### src/rtl/axi_b_arbiter.sv
// Round-robin merge of NUM_IN AXI B channels onto one registered master B channel.
// The output stage is a single skid-free register; ready back to the slaves is data-independent.
module axi_b_arbiter #(
  parameter  int NUM_IN     = 4,
  parameter  int ID_WIDTH   = 4,
  parameter  int USER_WIDTH = 6,
  localparam int SRC_W      = (NUM_IN > 1) ? $clog2(NUM_IN) : 1
) (
  input  logic                         clk_i,
  input  logic                         rst_ni,
  input  logic [NUM_IN-1:0]            slave_valid_i,
  input  logic [2*NUM_IN-1:0]          slave_resp_i,
  input  logic [ID_WIDTH*NUM_IN-1:0]   slave_id_i,
  input  logic [USER_WIDTH*NUM_IN-1:0] slave_user_i,
  output logic [NUM_IN-1:0]            slave_ready_o,
  output logic                         master_valid_o,
  output logic [1:0]                   master_resp_o,
  output logic [ID_WIDTH-1:0]          master_id_o,
  output logic [USER_WIDTH-1:0]        master_user_o,
  output logic [SRC_W-1:0]             master_src_o,
  input  logic                         master_ready_i
);

  logic                  valid_q;
  logic [1:0]            resp_q;
  logic [ID_WIDTH-1:0]   id_q;
  logic [USER_WIDTH-1:0] user_q;
  logic [SRC_W-1:0]      src_q;
  logic [SRC_W-1:0]      ptr_q;

  logic                  load_en;
  logic                  found;
  logic [SRC_W-1:0]      winner;
  logic [SRC_W:0]        cand;

  logic [1:0]            resp_arr [NUM_IN];
  logic [ID_WIDTH-1:0]   id_arr   [NUM_IN];
  logic [USER_WIDTH-1:0] user_arr [NUM_IN];

  for (genvar k = 0; k < NUM_IN; k++) begin : g_unpack
    assign resp_arr[k] = slave_resp_i[2*k +: 2];
    assign id_arr[k]   = slave_id_i[ID_WIDTH*k +: ID_WIDTH];
    assign user_arr[k] = slave_user_i[USER_WIDTH*k +: USER_WIDTH];
  end

  assign load_en = !valid_q || master_ready_i;

  // Scan from ptr upwards, wrapping at NUM_IN; the first requester found wins.
  always_comb begin
    found  = 1'b0;
    winner = '0;
    cand   = '0;
    for (int i = 0; i < NUM_IN; i++) begin
      cand = {1'b0, ptr_q} + (SRC_W+1)'(i);
      if (cand >= (SRC_W+1)'(NUM_IN)) begin
        cand = cand - (SRC_W+1)'(NUM_IN);
      end
      if (!found && slave_valid_i[cand[SRC_W-1:0]]) begin
        found  = 1'b1;
        winner = cand[SRC_W-1:0];
      end
    end
  end

  // Gated by rst_ni so no slave sees a handshake while the block is held in reset.
  assign slave_ready_o = (rst_ni && load_en && found) ? (NUM_IN'(1) << winner) : '0;

  always_ff @(posedge clk_i) begin
    if (!rst_ni) begin
      valid_q <= 1'b0;
      resp_q  <= '0;
      id_q    <= '0;
      user_q  <= '0;
      src_q   <= '0;
      ptr_q   <= '0;
    end else if (load_en) begin
      if (found) begin
        valid_q <= 1'b1;
        resp_q  <= resp_arr[winner];
        id_q    <= id_arr[winner];
        user_q  <= user_arr[winner];
        src_q   <= winner;
        ptr_q   <= (winner == SRC_W'(NUM_IN-1)) ? '0 : winner + SRC_W'(1);
      end else begin
        valid_q <= 1'b0;
      end
    end
  end

  assign master_valid_o = valid_q;
  assign master_resp_o  = resp_q;
  assign master_id_o    = id_q;
  assign master_user_o  = user_q;
  assign master_src_o   = src_q;

endmodule

### config.mk
export PLATFORM = ihp-sg13g2
export DESIGN_NAME = axi_b_arbiter
export DESIGN_NICKNAME = d
export VERILOG_FILES = /design/src/rtl/axi_b_arbiter.sv
export SDC_FILE = /design/constraint.sdc
export NUM_CORES = 1
export LEC_CHECK = 0
export BUFFER_PORTS_ARGS = -buffer_cell sg13g2_buf_2
export CAP_MARGIN = 15
export CORE_MARGIN = 22
export CORE_UTILIZATION = 32
export DETAILED_ROUTE_END_ITERATION = 10
export PLACE_DENSITY = 0.66
export SLEW_MARGIN = 20
export SYNTH_ARGS = -nofsm -noshare
export SYNTH_HDL_FRONTEND = slang
export SYNTH_SLANG_ARGS = --single-unit
### constraint.sdc
create_clock -name clk_i -period 2.59 [get_ports clk_i]
set_input_delay 0.6475 -clock clk_i [delete_from_list [all_inputs] [get_ports clk_i]]
set_output_delay 0.6475 -clock clk_i [all_outputs]
set_load 0.02 [all_outputs]
# Word level (Yosys, flattened, before mapping)

Cells that the tools add are included.

Register bits after elaboration: 17
Output and inout bits: 19

Bitwise logic cells: 1
Muxes and demuxes: 32
$lt $le $gt $ge: 9
$add $sub $neg: 8
Reductions and logical operators: 11
Equality and inequality tests: 1
Shift-type cells: 1

Operators with widths:

| cell                | count |
|---|---|
| $mux 2              | 11 |
| $bmux 6 s2          | 1 |
| $ge 3x3->1 const B  | 4 |
| $lt 2x3->1 const B  | 4 |
| $mux 4              | 3 |
| $mux 6              | 2 |
| $mux 1              | 9 |
| $bmux 1 s2          | 4 |
| $bmux 4 s2          | 1 |
| $sub 2x1->2 const B | 4 |
| $add 2x2->3 const B | 2 |
| $logic_and 1x1->1   | 5 |
| $bmux 2 s2          | 1 |
| $logic_not 1->1     | 4 |
| $shl 1x2->4 const A | 1 |
| $add 2x1->3 const B | 1 |
| $ge 2x3->1 const B  | 1 |
| $not 2->3           | 1 |
| $add 2x1->2 const B | 1 |
| $eq 2x2->1 const B  | 1 |
| $reduce_and 2->1    | 1 |
| $logic_or 1x1->1    | 1 |

# Depth between registers and ports, before layout

Gate-level depths: netlist of the first run.

Word-level depth: 18
Depth in mapped cells: 7

# Worst setup path before layout of the first run

Ideal clock, no wire load.

Path kind: input to output
From: input port slave_valid_i[0]
To: output port slave_ready_o[2]
Arrival: 1.353 ns
Required time: 1.942 ns
Setup slack: 0.589 ns
Cell stages on the path: 6
Path through: a21oi_1 -> o21ai_1 -> a221oi_1 -> buf_2 -> buf_2 -> and3_1

Cells in the longest elaborated chain, start to end: 14

RTL lines:

| element                                          | line | source |
|---|---|---|
| start, declared                                  | 11   | `input logic [NUM_IN-1:0] slave_valid_i,` |
| $bmux 1 s2                                       | 58   | `if (!found && slave_valid_i[cand[SRC_W-1:0]]) begin` |
| $mux 1 (not written as such)                     | 58   |  |
| $mux 1                                           | 58   |  |
| $logic_not 1->1                                  | 58   |  |
| $logic_and 1x1->1                                | 58   |  |
| $mux 1                                           | 58   |  |
| $logic_not 1->1                                  | 58   |  |
| $logic_and 1x1->1                                | 58   |  |
| $mux 1                                           | 58   |  |
| $logic_not 1->1                                  | 58   |  |
| $logic_and 1x1->1                                | 58   |  |
| $mux 2 or $mux 1 (tied branches)                 | 58   |  |
| $shl 1x2->4 or $logic_and 1x1->1 (tied branches) | 66   | `assign slave_ready_o = (rst_ni && load_en && found) ? (NUM_IN'(1) << winner) : '0;` |
| $mux 4 *                                         | 66   |  |
| end, declared                                    | 15   | `output logic [NUM_IN-1:0] slave_ready_o,` |

Every way passes the cells marked *; elsewhere a longest branch is shown, timed or not. The select of a mux whose other input is x is not followed.

# Final worst setup path of the first run

Ends and elaborated chain as after synthesis.

==> metrics.txt, run 1 <==
Least-Margin Pin Slew=0.3037 ns; n_taps=0; # diodes=0; Placeable Area=0.006554 mm^2; die width=127 um; synthesized area per cell=15.42 um^2; Detail Route Metal3 WL=3427 um; Top FF cell, synth=dfrbpq_1; slew margin rel.=0.8789; period utilization=0.8284; via count=1369; Finish-stage setup viols=0; Via density=5.634; register area share after synthesis=0.3779; TNS Setup=0 ns; top-count cell post-synth=o21ai_1; Seq pwr share=0.526; crit path DAT=1.50 ns; H-Tree Depth=2; Final HPWL DP=5841 um; Hold Vio Cnt, Final=0; cell-internal power=0.5704 mW; critical path class=input pin to output pin; latest clock arrival within the worst-skew pair=0.19 ns; CTS buffer count=5; RSZ-0062 raised after global routing=no; post-layout util=0.4659; pre-CTS setup slack=0.4512 ns; Clk pwr share=0.181; Setup crit start kind=input pin; Area contributors post-synth=dfrbpq_1 38%, o21ai_1 11%, a221oi_1 8.6%, or4_1 7.9%, a22oi_1 6.4%; die height=127 um; reg2reg setup slack=1.22 ns; Synth top cells by count=27 x o21ai_1, 17 x dfrbpq_1, 14 x and2_1; Clock Skew=0.006192 ns; wire per inst=28.59 um; CTS hold repair buffers=0; P_sw=0.2145 mW; IO Pins=74; GR peak layer=Metal2; max-slew violation count=0; row count=21; Pleak=230.8 nW; Hold Path Class=flip-flop to flip-flop; DRT Pass-1 Iters=4; Synth-to-Final Area Change=38.52%; final setup margin=0.4445 ns; Comb pwr share=0.294; remaining antenna violation count=0; Yosys top cell area share=0.3779; worst path required time=1.94 ns; Max VDD drop=0.001381 V; Syn. warnings=1; first-pass GRT wire length=10220 um; Max Cap Viol=0; IO Port Bufs=73; DR DRC count=0; non-filler cells, final=243; largest net degree at the start of global routing=9; FF+latch count, synth=17; Initial Util=0.3364; fraction of layout cells with a size suffix above 1=0.3498; fill cell count=424; PostCTS Resize Cnt=0; Metal4 Routed Length=42 um; Final min period=2.146 ns; DRT iter0 DRCs=47; grt Metal4 use=0; Routed Wire Length=6947 um; max-fanout violation count=0; Die Footprint=0.01613 mm^2; wire length on Metal2=3478 um; Critical Path Fanout Max=5; Metal2 usage=0.1403; clock-pin transition on the worst setup and hold timing paths=0.04 ns; Synth area leader=dfrbpq_1; All-Layer GR Usage=0.05971; post-synthesis cell count=143; Sw Share=0.2732; initial antenna violation count=0; status=complete, no violations; Synth cell types=26; Pwr Density=257.1 mW/mm^2; postcts setup bufs=0; fmax=0.4661 GHz; clock root buffer=buf_4; Clock Path Buffers=2; Clock Sink Count=17; Syn Std Cell Area=0.002204 mm^2; GR Util Metal3=0.1029; Final Net Count=297; gpl congestion=0.5753; GRT overflow=0; vias in the first global route=1462; CP Capture Type=output pin; placed insts=235; CTS tree=built
power by group through the flow:
stage          sequential [mW]  clock, mW  combinational, mW
6_report                 0.413      0.142              0.230
5_1_grt                  0.416      0.159              0.252
4_1_cts                  0.413      0.148              0.231
3_5_place_dp             0.417          0              0.230
3_3_place_gp             0.417          0              0.227
2_1_floorplan            0.432          0              0.131
flip-flops by register name, summed over array words and instances, names as in the netlist:
signal          cells
master_id_o         4
master_resp_o       2
master_user_o       6
master_valid_o      1
ptr_q               2
master_src_o        2
area by class of cell:
| class | instances | area (um^2) | share of cell area |
|---|---|---|---|
| Tie cell | 17 | 123.4 | 0.04040 |
| Inverter | 3 | 16.33 | 0.005348 |
| Clock inverter | 3 | 16.33 | 0.005348 |
| Timing Repair Buffer | 90 | 785.6 | 0.2573 |
| Clock buffer | 5 | 72.58 | 0.02377 |
| Sequential cell | 17 | 832.8 | 0.2727 |
| Multi-Input combinational cell | 108 | 1207 | 0.3951 |
worst max-delay path, cell delays in order:
cell and delay, ns:
buf_2 0.08, a21oi_1 0.08, o21ai_1 0.09, a221oi_1 0.31, and3_1 0.19, buf_2 0.10
placed cells by master (no fill, tap or decap), types with 2 or more instances in the layout:
| master | netlist | layout |
|---|---|---|
| buf_2 | 4 | 73 |
| o21ai_1 | 27 | 27 |
| dfrbpq_1 | 17 | 17 |
| tiehi | 1 | 17 |
| buf_1 | 8 | 17 |
| and2_1 | 14 | 14 |
| a221oi_1 | 13 | 13 |
| a22oi_1 | 13 | 13 |
| or4_1 | 12 | 12 |
| inv_1 | 3 | 6 |
| buf_4 | 0 | 5 |
| a21oi_1 | 4 | 4 |
| nand2b_1 | 4 | 4 |
| and3_1 | 4 | 4 |
| nor2_2 | 3 | 3 |
| nor2b_1 | 2 | 2 |
| nand2_1 | 2 | 2 |
| a21oi_2 | 2 | 2 |
cell families (layout without fill, tap and decap cells):
| kind of cell | Yosys count | in the layout | share of synthesized area |
|---|---|---|---|
| compound gates | 60 | 60 | 0.2961 |
| simple gates | 46 | 46 | 0.2363 |
| flops | 17 | 17 | 0.3779 |
| buf+inv | 17 | 101 | 0.07162 |
| other cells | 1 | 17 | 0.003293 |
| xor+xnor | 1 | 1 | 0.006586 |
| mux | 1 | 1 | 0.008232 |
final timing paths:
| path | startpoint | to | depth (start not counted) |
|---|---|---|---|
| setup / recovery | slave_valid_i[0] | slave_ready_o[2] | 6 |
| hold reg to reg | master_src_o[1]$_SDFFE_PN0P_ | master_src_o[1]$_SDFFE_PN0P_ | 2 |
| setup reg to reg | ptr_q[1]$_SDFFE_PN0P_ | master_resp_o[1]$_SDFFE_PN0P_ | 6 |
| hold / removal | master_src_o[1]$_SDFFE_PN0P_ | master_src_o[1]$_SDFFE_PN0P_ | 2 |
metrics by stage:
step / power [mW] / hold slack (ns) / instance area [um^2]
after floorplan: 0.5622 / 0.3280 / 2321
after global placement: 0.6438 / 0.3020 / 2965
after detailed placement: 0.6472 / 0.3048 / 2965
after CTS: 0.7925 / 0.3159 / 3054
after global routing: 0.8272 / 0.3482 / 3054
final: 0.7851 / 0.3107 / 3054
per-layer routing:
layer | vias to the layer above | part of all wire
Metal1 | 748 | -
Metal2 | 616 | 0.50
Metal3 | 5 | 0.49
Metal4 | 0 | 0.0060
Metal5 | - | 0
No activity file was read; power rests on OpenSTA's default activity.
==> inputs of run 2 (changes only) <==
- PLACE_DENSITY: 0.66 -> 0.68
- clock period: 2.59 -> 1.7 ns (I/O delays scaled with it)
==> run 2 against run 1 <==
Against the previous run: die area stayed put; utilization increased by 0.33 points; count of clock-buffer cells in the layout stayed put; wire length rose by 0.16%; global-route usage about the same; setup slack lost 0.35 ns; sequential power is 53% higher; via count up 4.5%; worst hold slack improved by 0.0099 ns; clock skew fell by 0.0020 ns; first-iteration DRC count increased by 55%; critical path type unchanged; critical endpoint is now slave_ready_o[0].
==> metrics.txt, run 2 (synthesized netlist as in run 1, its figures left out) <==
status=complete, no violations; Critical Path Fanout Max=5 (unchanged); Largest delay share family, worst path=compound AO/OA/AOI/OAI gates; crit path DAT=1.19 ns (-0.31 ns); All-Layer GR Usage=0.05933 (-0.0003823); largest net degree at the start of global routing=9 (unchanged); non-filler cells, final=246 (+1.2%); RSZ-0062 raised after global routing=no; Final Net Count=300 (+1.0%); max-slew violation count=0 (unchanged); IO Port Bufs=73 (unchanged); Clock Sink Count=17 (unchanged); clock-pin transition on the worst setup and hold timing paths=0.04 ns (about the same); Max VDD drop=0.002566 V (+86%); Slowest Stage Delay on Critical Path=0.15 ns (-0.16 ns); latest clock arrival within the worst-skew pair=0.19 ns (about the same); die width=127 um (unchanged); wire per inst=28.28 um (-1.1%); period utilization=0.9472; DRT iter0 DRCs=73 (+55%); Final Cell Area=0.003075 mm^2 (+0.71%); vias in the first global route=1457 (-0.34%); Crit-path slowest cell=a22oi_1; Least-Margin Pin Slew=0.1988 ns (-0.1048 ns); CP dominant cell by count=buf_2; die height=127 um (unchanged); crit-path cells=buf_2 > a21oi_1 > o21ai_1 > a22oi_1 > nor2_2 > and3_1 > buf_2; H-Tree Depth=2 (unchanged); TNS Setup=0 ns (unchanged); DR DRC count=0 (unchanged); row count=21 (unchanged); Largest register FFs=6 (unchanged); Die Footprint=0.01613 mm^2 (unchanged); Max Cap Viol=0 (unchanged); minimum hold slack=0.3207 ns (+0.009918 ns); Initial Util=0.3364 (unchanged); most frequent cells in the layout=73 x buf_2, 27 x o21ai_1, 20 x buf_1; CTS buffer count=5 (unchanged); Pwr Density=389.5 mW/mm^2 (+52%); commonest non-fill, non-tap cell in the layout=buf_2; postcts setup bufs=0 (unchanged); dpl cell area=0.002987 mm^2 (+0.73%); Final HPWL DP=5761 um (-1.4%); Via density=5.817 (+3.3%); # diodes=0 (unchanged); clock root buffer=buf_4; remaining antenna violation count=0 (unchanged); fraction of layout cells with a size suffix above 1=0.3455 (-0.004266); Final min period=1.610 ns; Setup crit start kind=input pin; total power=1.198 mW (+53%); PostCTS Resize Cnt=0 (unchanged); Clock Skew=0.004240 ns (-0.001952 ns); CP Capture Type=output pin; initial antenna violation count=0 (unchanged); first-pass GRT wire length=10220 um (about the same); Hold Path Class=flip-flop to flip-flop; slew margin rel.=0.9207 (+0.04181); Buf+Inv Stages, Crit Path=2 (unchanged); GRT overflow=0 (unchanged); via count=1431 (+4.5%); placed insts=238 (+1.3%); Synth-to-Final Area Change=39.51%; Placeable Area=0.006554 mm^2 (unchanged); critical path class=input pin to output pin; Hold Vio Cnt, Final=0 (unchanged); DRT Pass-1 Iters=4 (unchanged); n_taps=0 (unchanged); Routed Wire Length=6958 um (+0.16%); IO Pins=74 (unchanged); Pleak=226.8 nW (-1.7%); CTS hold repair buffers=0 (unchanged); worst path required time=1.27 ns (-0.67 ns); CTS tree=built; max-fanout violation count=0 (unchanged); Finish-stage setup viols=0 (unchanged); gpl congestion=0.5296 (-7.9%); reg2reg setup slack=0.37 ns (-0.85 ns); fmax=0.6210 GHz; Clock Path Buffers=2 (unchanged)
run 2: final cells by class:
class                      count  area, um^2
inverter                       3       16.33
tie                           17       123.4
sequential                    17       832.8
multi-input combinational    108        1207
timing repair buffer          93       807.4
fill                         432        3478
clock inverter                 3       16.33
clock buffer                   5       72.58
run 2: final timing paths:
kind	endpoint	cells past startpoint	start
worst min register to register	master_src_o[1]$_SDFFE_PN0P_	2	master_src_o[1]$_SDFFE_PN0P_
worst max-delay path	slave_ready_o[0]	7	slave_valid_i[0]
worst min-delay path	master_src_o[1]$_SDFFE_PN0P_	2	master_src_o[1]$_SDFFE_PN0P_
worst max register to register	master_user_o[3]$_SDFFE_PN0P_	7	ptr_q[1]$_SDFFE_PN0P_
run 2: power by group:
group	internal, mW	total (mW)	switching (mW)
Sequential	0.608	0.630	0.0221
Combinational	0.151	0.354	0.203
Clock	0.113	0.214	0.101
run 2: worst min-delay path, cell delays in order (launching register included):
cell and delay, ns:
dfrbpq_1 0.18, a21oi_1 0.07, nor2b_1 0.03
run 2: metal layers:
metal   global-route usage  vias to the layer above  wire length, um
Metal5                   0                        -                0
Metal4                   0                        0              115
Metal1                   -                      754                -
Metal3             0.09200                       30             2928
Metal2              0.1530                      647             3915
run 2: per-stage QoR:
step / utilization / setup WS, ns
4_1_cts: 0.4693 / 0.09778
6_report: 0.4693 / 0.08978
3_5_place_dp: 0.4557 / 0.1017
5_1_grt: 0.4693 / 0.01175
2_1_floorplan: - / 0.1440
3_3_place_gp: 0.4557 / 0.1284
==> inputs of run 3 (changes only) <==
- BUFFER_PORTS_ARGS: -buffer_cell sg13g2_buf_2 -> default
- DONT_BUFFER_PORTS: default -> 1
- PLACE_DENSITY: 0.68 -> 0.55
==> run 3 against run 2 <==
Against the previous run: final area down 22%; maximum frequency up 2.5%; non-clock buffer count down 75; setup slack better by 0.040 ns; die area unchanged; final cell count down 30%; combinational power down 33%.
==> metrics.txt, run 3 (synthesized netlist as in run 1, its figures left out) <==
n_taps=0 (unchanged); Final Net Count=225 (-25%); IO Pins=74 (unchanged); Initial Util=0.3364 (unchanged); worst path required time=1.27 ns (about the same); minimum hold slack=0.3229 ns (+0.002212 ns); clock-pin transition on the worst setup and hold timing paths=0.04 ns (about the same); Slowest Stage Delay on Critical Path=0.24 ns (+0.09 ns); top layer used by detailed routing=Metal4; Largest register FFs=6 (unchanged); most frequent cells in the layout=27 x o21ai_1, 18 x buf_1, 17 x dfrbpq_1, 17 x tiehi, 14 x and2_1; initial antenna violation count=0 (unchanged); total power=1.116 mW (-6.9%); wire per inst=37.89 um (+34%); Via density=6.971 (+20%); DR DRC count=0 (unchanged); Pleak=265.0 nW (+17%); Clock Path Buffers=2 (unchanged); Crit-path slowest cell=dfrbpq_1; DRT iter0 DRCs=32 (-56%); first-pass GRT wire length=9424 um (-7.8%); Routed Wire Length=6480 um (-6.9%); hold path startpoint=rst_ni; RSZ-0062 raised after global routing=no; Max VDD drop=0.004584 V (+79%); postcts setup bufs=0 (unchanged); critical path class=flip-flop to output pin; Final Cell Area=0.002399 mm^2 (-22%); row count=21 (unchanged); status=complete, no violations; slew margin rel.=0.8922 (-0.02848); fraction of layout cells with a size suffix above 1=0.07018 (-0.2754); max-fanout violation count=0 (unchanged); reg2reg setup slack=0.34 ns (-0.03 ns); crit-path cells=a21oi_1 > o21ai_1 > a22oi_1 > nor2_2 > and3_1; die width=127 um (unchanged); die height=127 um (unchanged); Metal4 Routed Length=107 um (-7.0%); CTS hold repair buffers=0 (unchanged); Least-Margin Pin Slew=0.2703 ns (+0.07142 ns); Finish-stage setup viols=0 (unchanged); PostCTS Resize Cnt=0 (unchanged); GRT overflow=0 (unchanged); vias in the first global route=1246 (-14%); latest clock arrival within the worst-skew pair=0.19 ns (about the same); Clock Sink Count=17 (unchanged); Reg-to-Reg Start=master_valid_o$_SDFFE_PN0P_; max-slew violation count=0 (unchanged); Pwr Density=465.2 mW/mm^2 (+19%); Die Footprint=0.01613 mm^2 (unchanged); # diodes=0 (unchanged); Final min period=1.571 ns (-0.03959 ns); clock root buffer=buf_4; TNS Setup=0 ns (unchanged); Setup crit start kind=flip-flop; wire length on Metal2=3505 um (-10%); Critical Path Fanout Max=7 (+2); commonest non-fill, non-tap cell in the layout=o21ai_1; remaining antenna violation count=0 (unchanged); Synth-to-Final Area Change=8.807%; All-Layer GR Usage=0.05646 (-0.002868); Worst Hold Path EP=master_src_o[0]$_SDFFE_PN0P_; Clock Skew=0.003713 ns (-0.0005271 ns); Reg-to-Reg End=master_user_o[2]$_SDFFE_PN0P_; Final HPWL DP=5526 um (-4.1%); gpl congestion=0.5997 (+13%); Max Cap Viol=0 (unchanged); period utilization=0.9239 (-0.02329); Largest delay share family, worst path=compound AO/OA/AOI/OAI gates; fmax=0.6367 GHz (+2.5%); H-Tree Depth=2 (unchanged); Detail Route Metal3 WL=2866 um (-2.1%); via count=1192 (-17%); CTS buffer count=5 (unchanged); IO Port Bufs=0 (-100%); CTS tree=built; reg2reg path depth=6 (-1); Placeable Area=0.006554 mm^2 (unchanged); Hold Vio Cnt, Final=0 (unchanged); largest net degree at the start of global routing=22 (+13); Hold Path Class=input pin to flip-flop; CP Capture Type=output pin; Buf+Inv Stages, Crit Path=0 (-2); crit path DAT=1.15 ns (-0.04 ns); hold path depth=1 (-1); DRT Pass-1 Iters=4 (unchanged); dpl cell area=0.002310 mm^2 (-23%)
## run 3: cell count changes in the layout (fill, tap and decap cells not counted)
cell   delta
buf_1     -2
buf_2    -73
## run 3: final cells by class
type	count	area, um^2
clock inverters	3	16.33
tie cells	17	123.4
clock buffers	5	72.58
multi-input cells	108	1207
flip-flops and latches	17	832.8
inverters	3	16.33
repair buffers	18	130.6
fillers	446	4155
## run 3: worst max path at each step
stage                                     start          endpoint  slack [ns]  cells past startpoint
finish                    ptr_q[1]$_SDFFE_PN0P_  slave_ready_o[0]        0.13                      5
global route              ptr_q[1]$_SDFFE_PN0P_  slave_ready_o[0]        0.05                      5
CTS                 master_valid_o$_SDFFE_PN0P_  slave_ready_o[2]        0.12                      4
detailed placement             slave_valid_i[0]  slave_ready_o[2]        0.16                      4
global placement               slave_valid_i[0]  slave_ready_o[0]        0.17                      5
floorplan                      slave_valid_i[0]  slave_ready_o[2]        0.14                      6
## run 3: power breakdown
group          switching [mW]  internal, mW
registers              0.0570         0.608
logic                   0.145        0.0929
clock network          0.0985         0.113
## run 3: worst register-to-register path, stage by stage (launching register included)
cell,delay (ns)
dfrbpq_1,0.23
nor2b_1,0.12
or2_1,0.15
a221oi_1,0.20
buf_1,0.22
buf_1,0.20
a221oi_1,0.11
## run 3: per-stage QoR
step | setup WS (ns) | instances | utilization
after floorplan | 0.1440 | 159 | -
after global placement | 0.1749 | 163 | 0.3524
after detailed placement | 0.1555 | 163 | 0.3524
after CTS | 0.1176 | 171 | 0.3660
after global routing | 0.05009 | 171 | 0.3660
final | 0.1294 | 171 | 0.3660
## run 3: metal layers
| metal | up-vias | GRT usage |
|---|---|---|
| Metal3 | 26 | 0.08822 |
| Metal2 | 564 | 0.1447 |
| Metal5 | - | 0 |
| Metal1 | 602 | - |
| Metal4 | 0 | 0 |
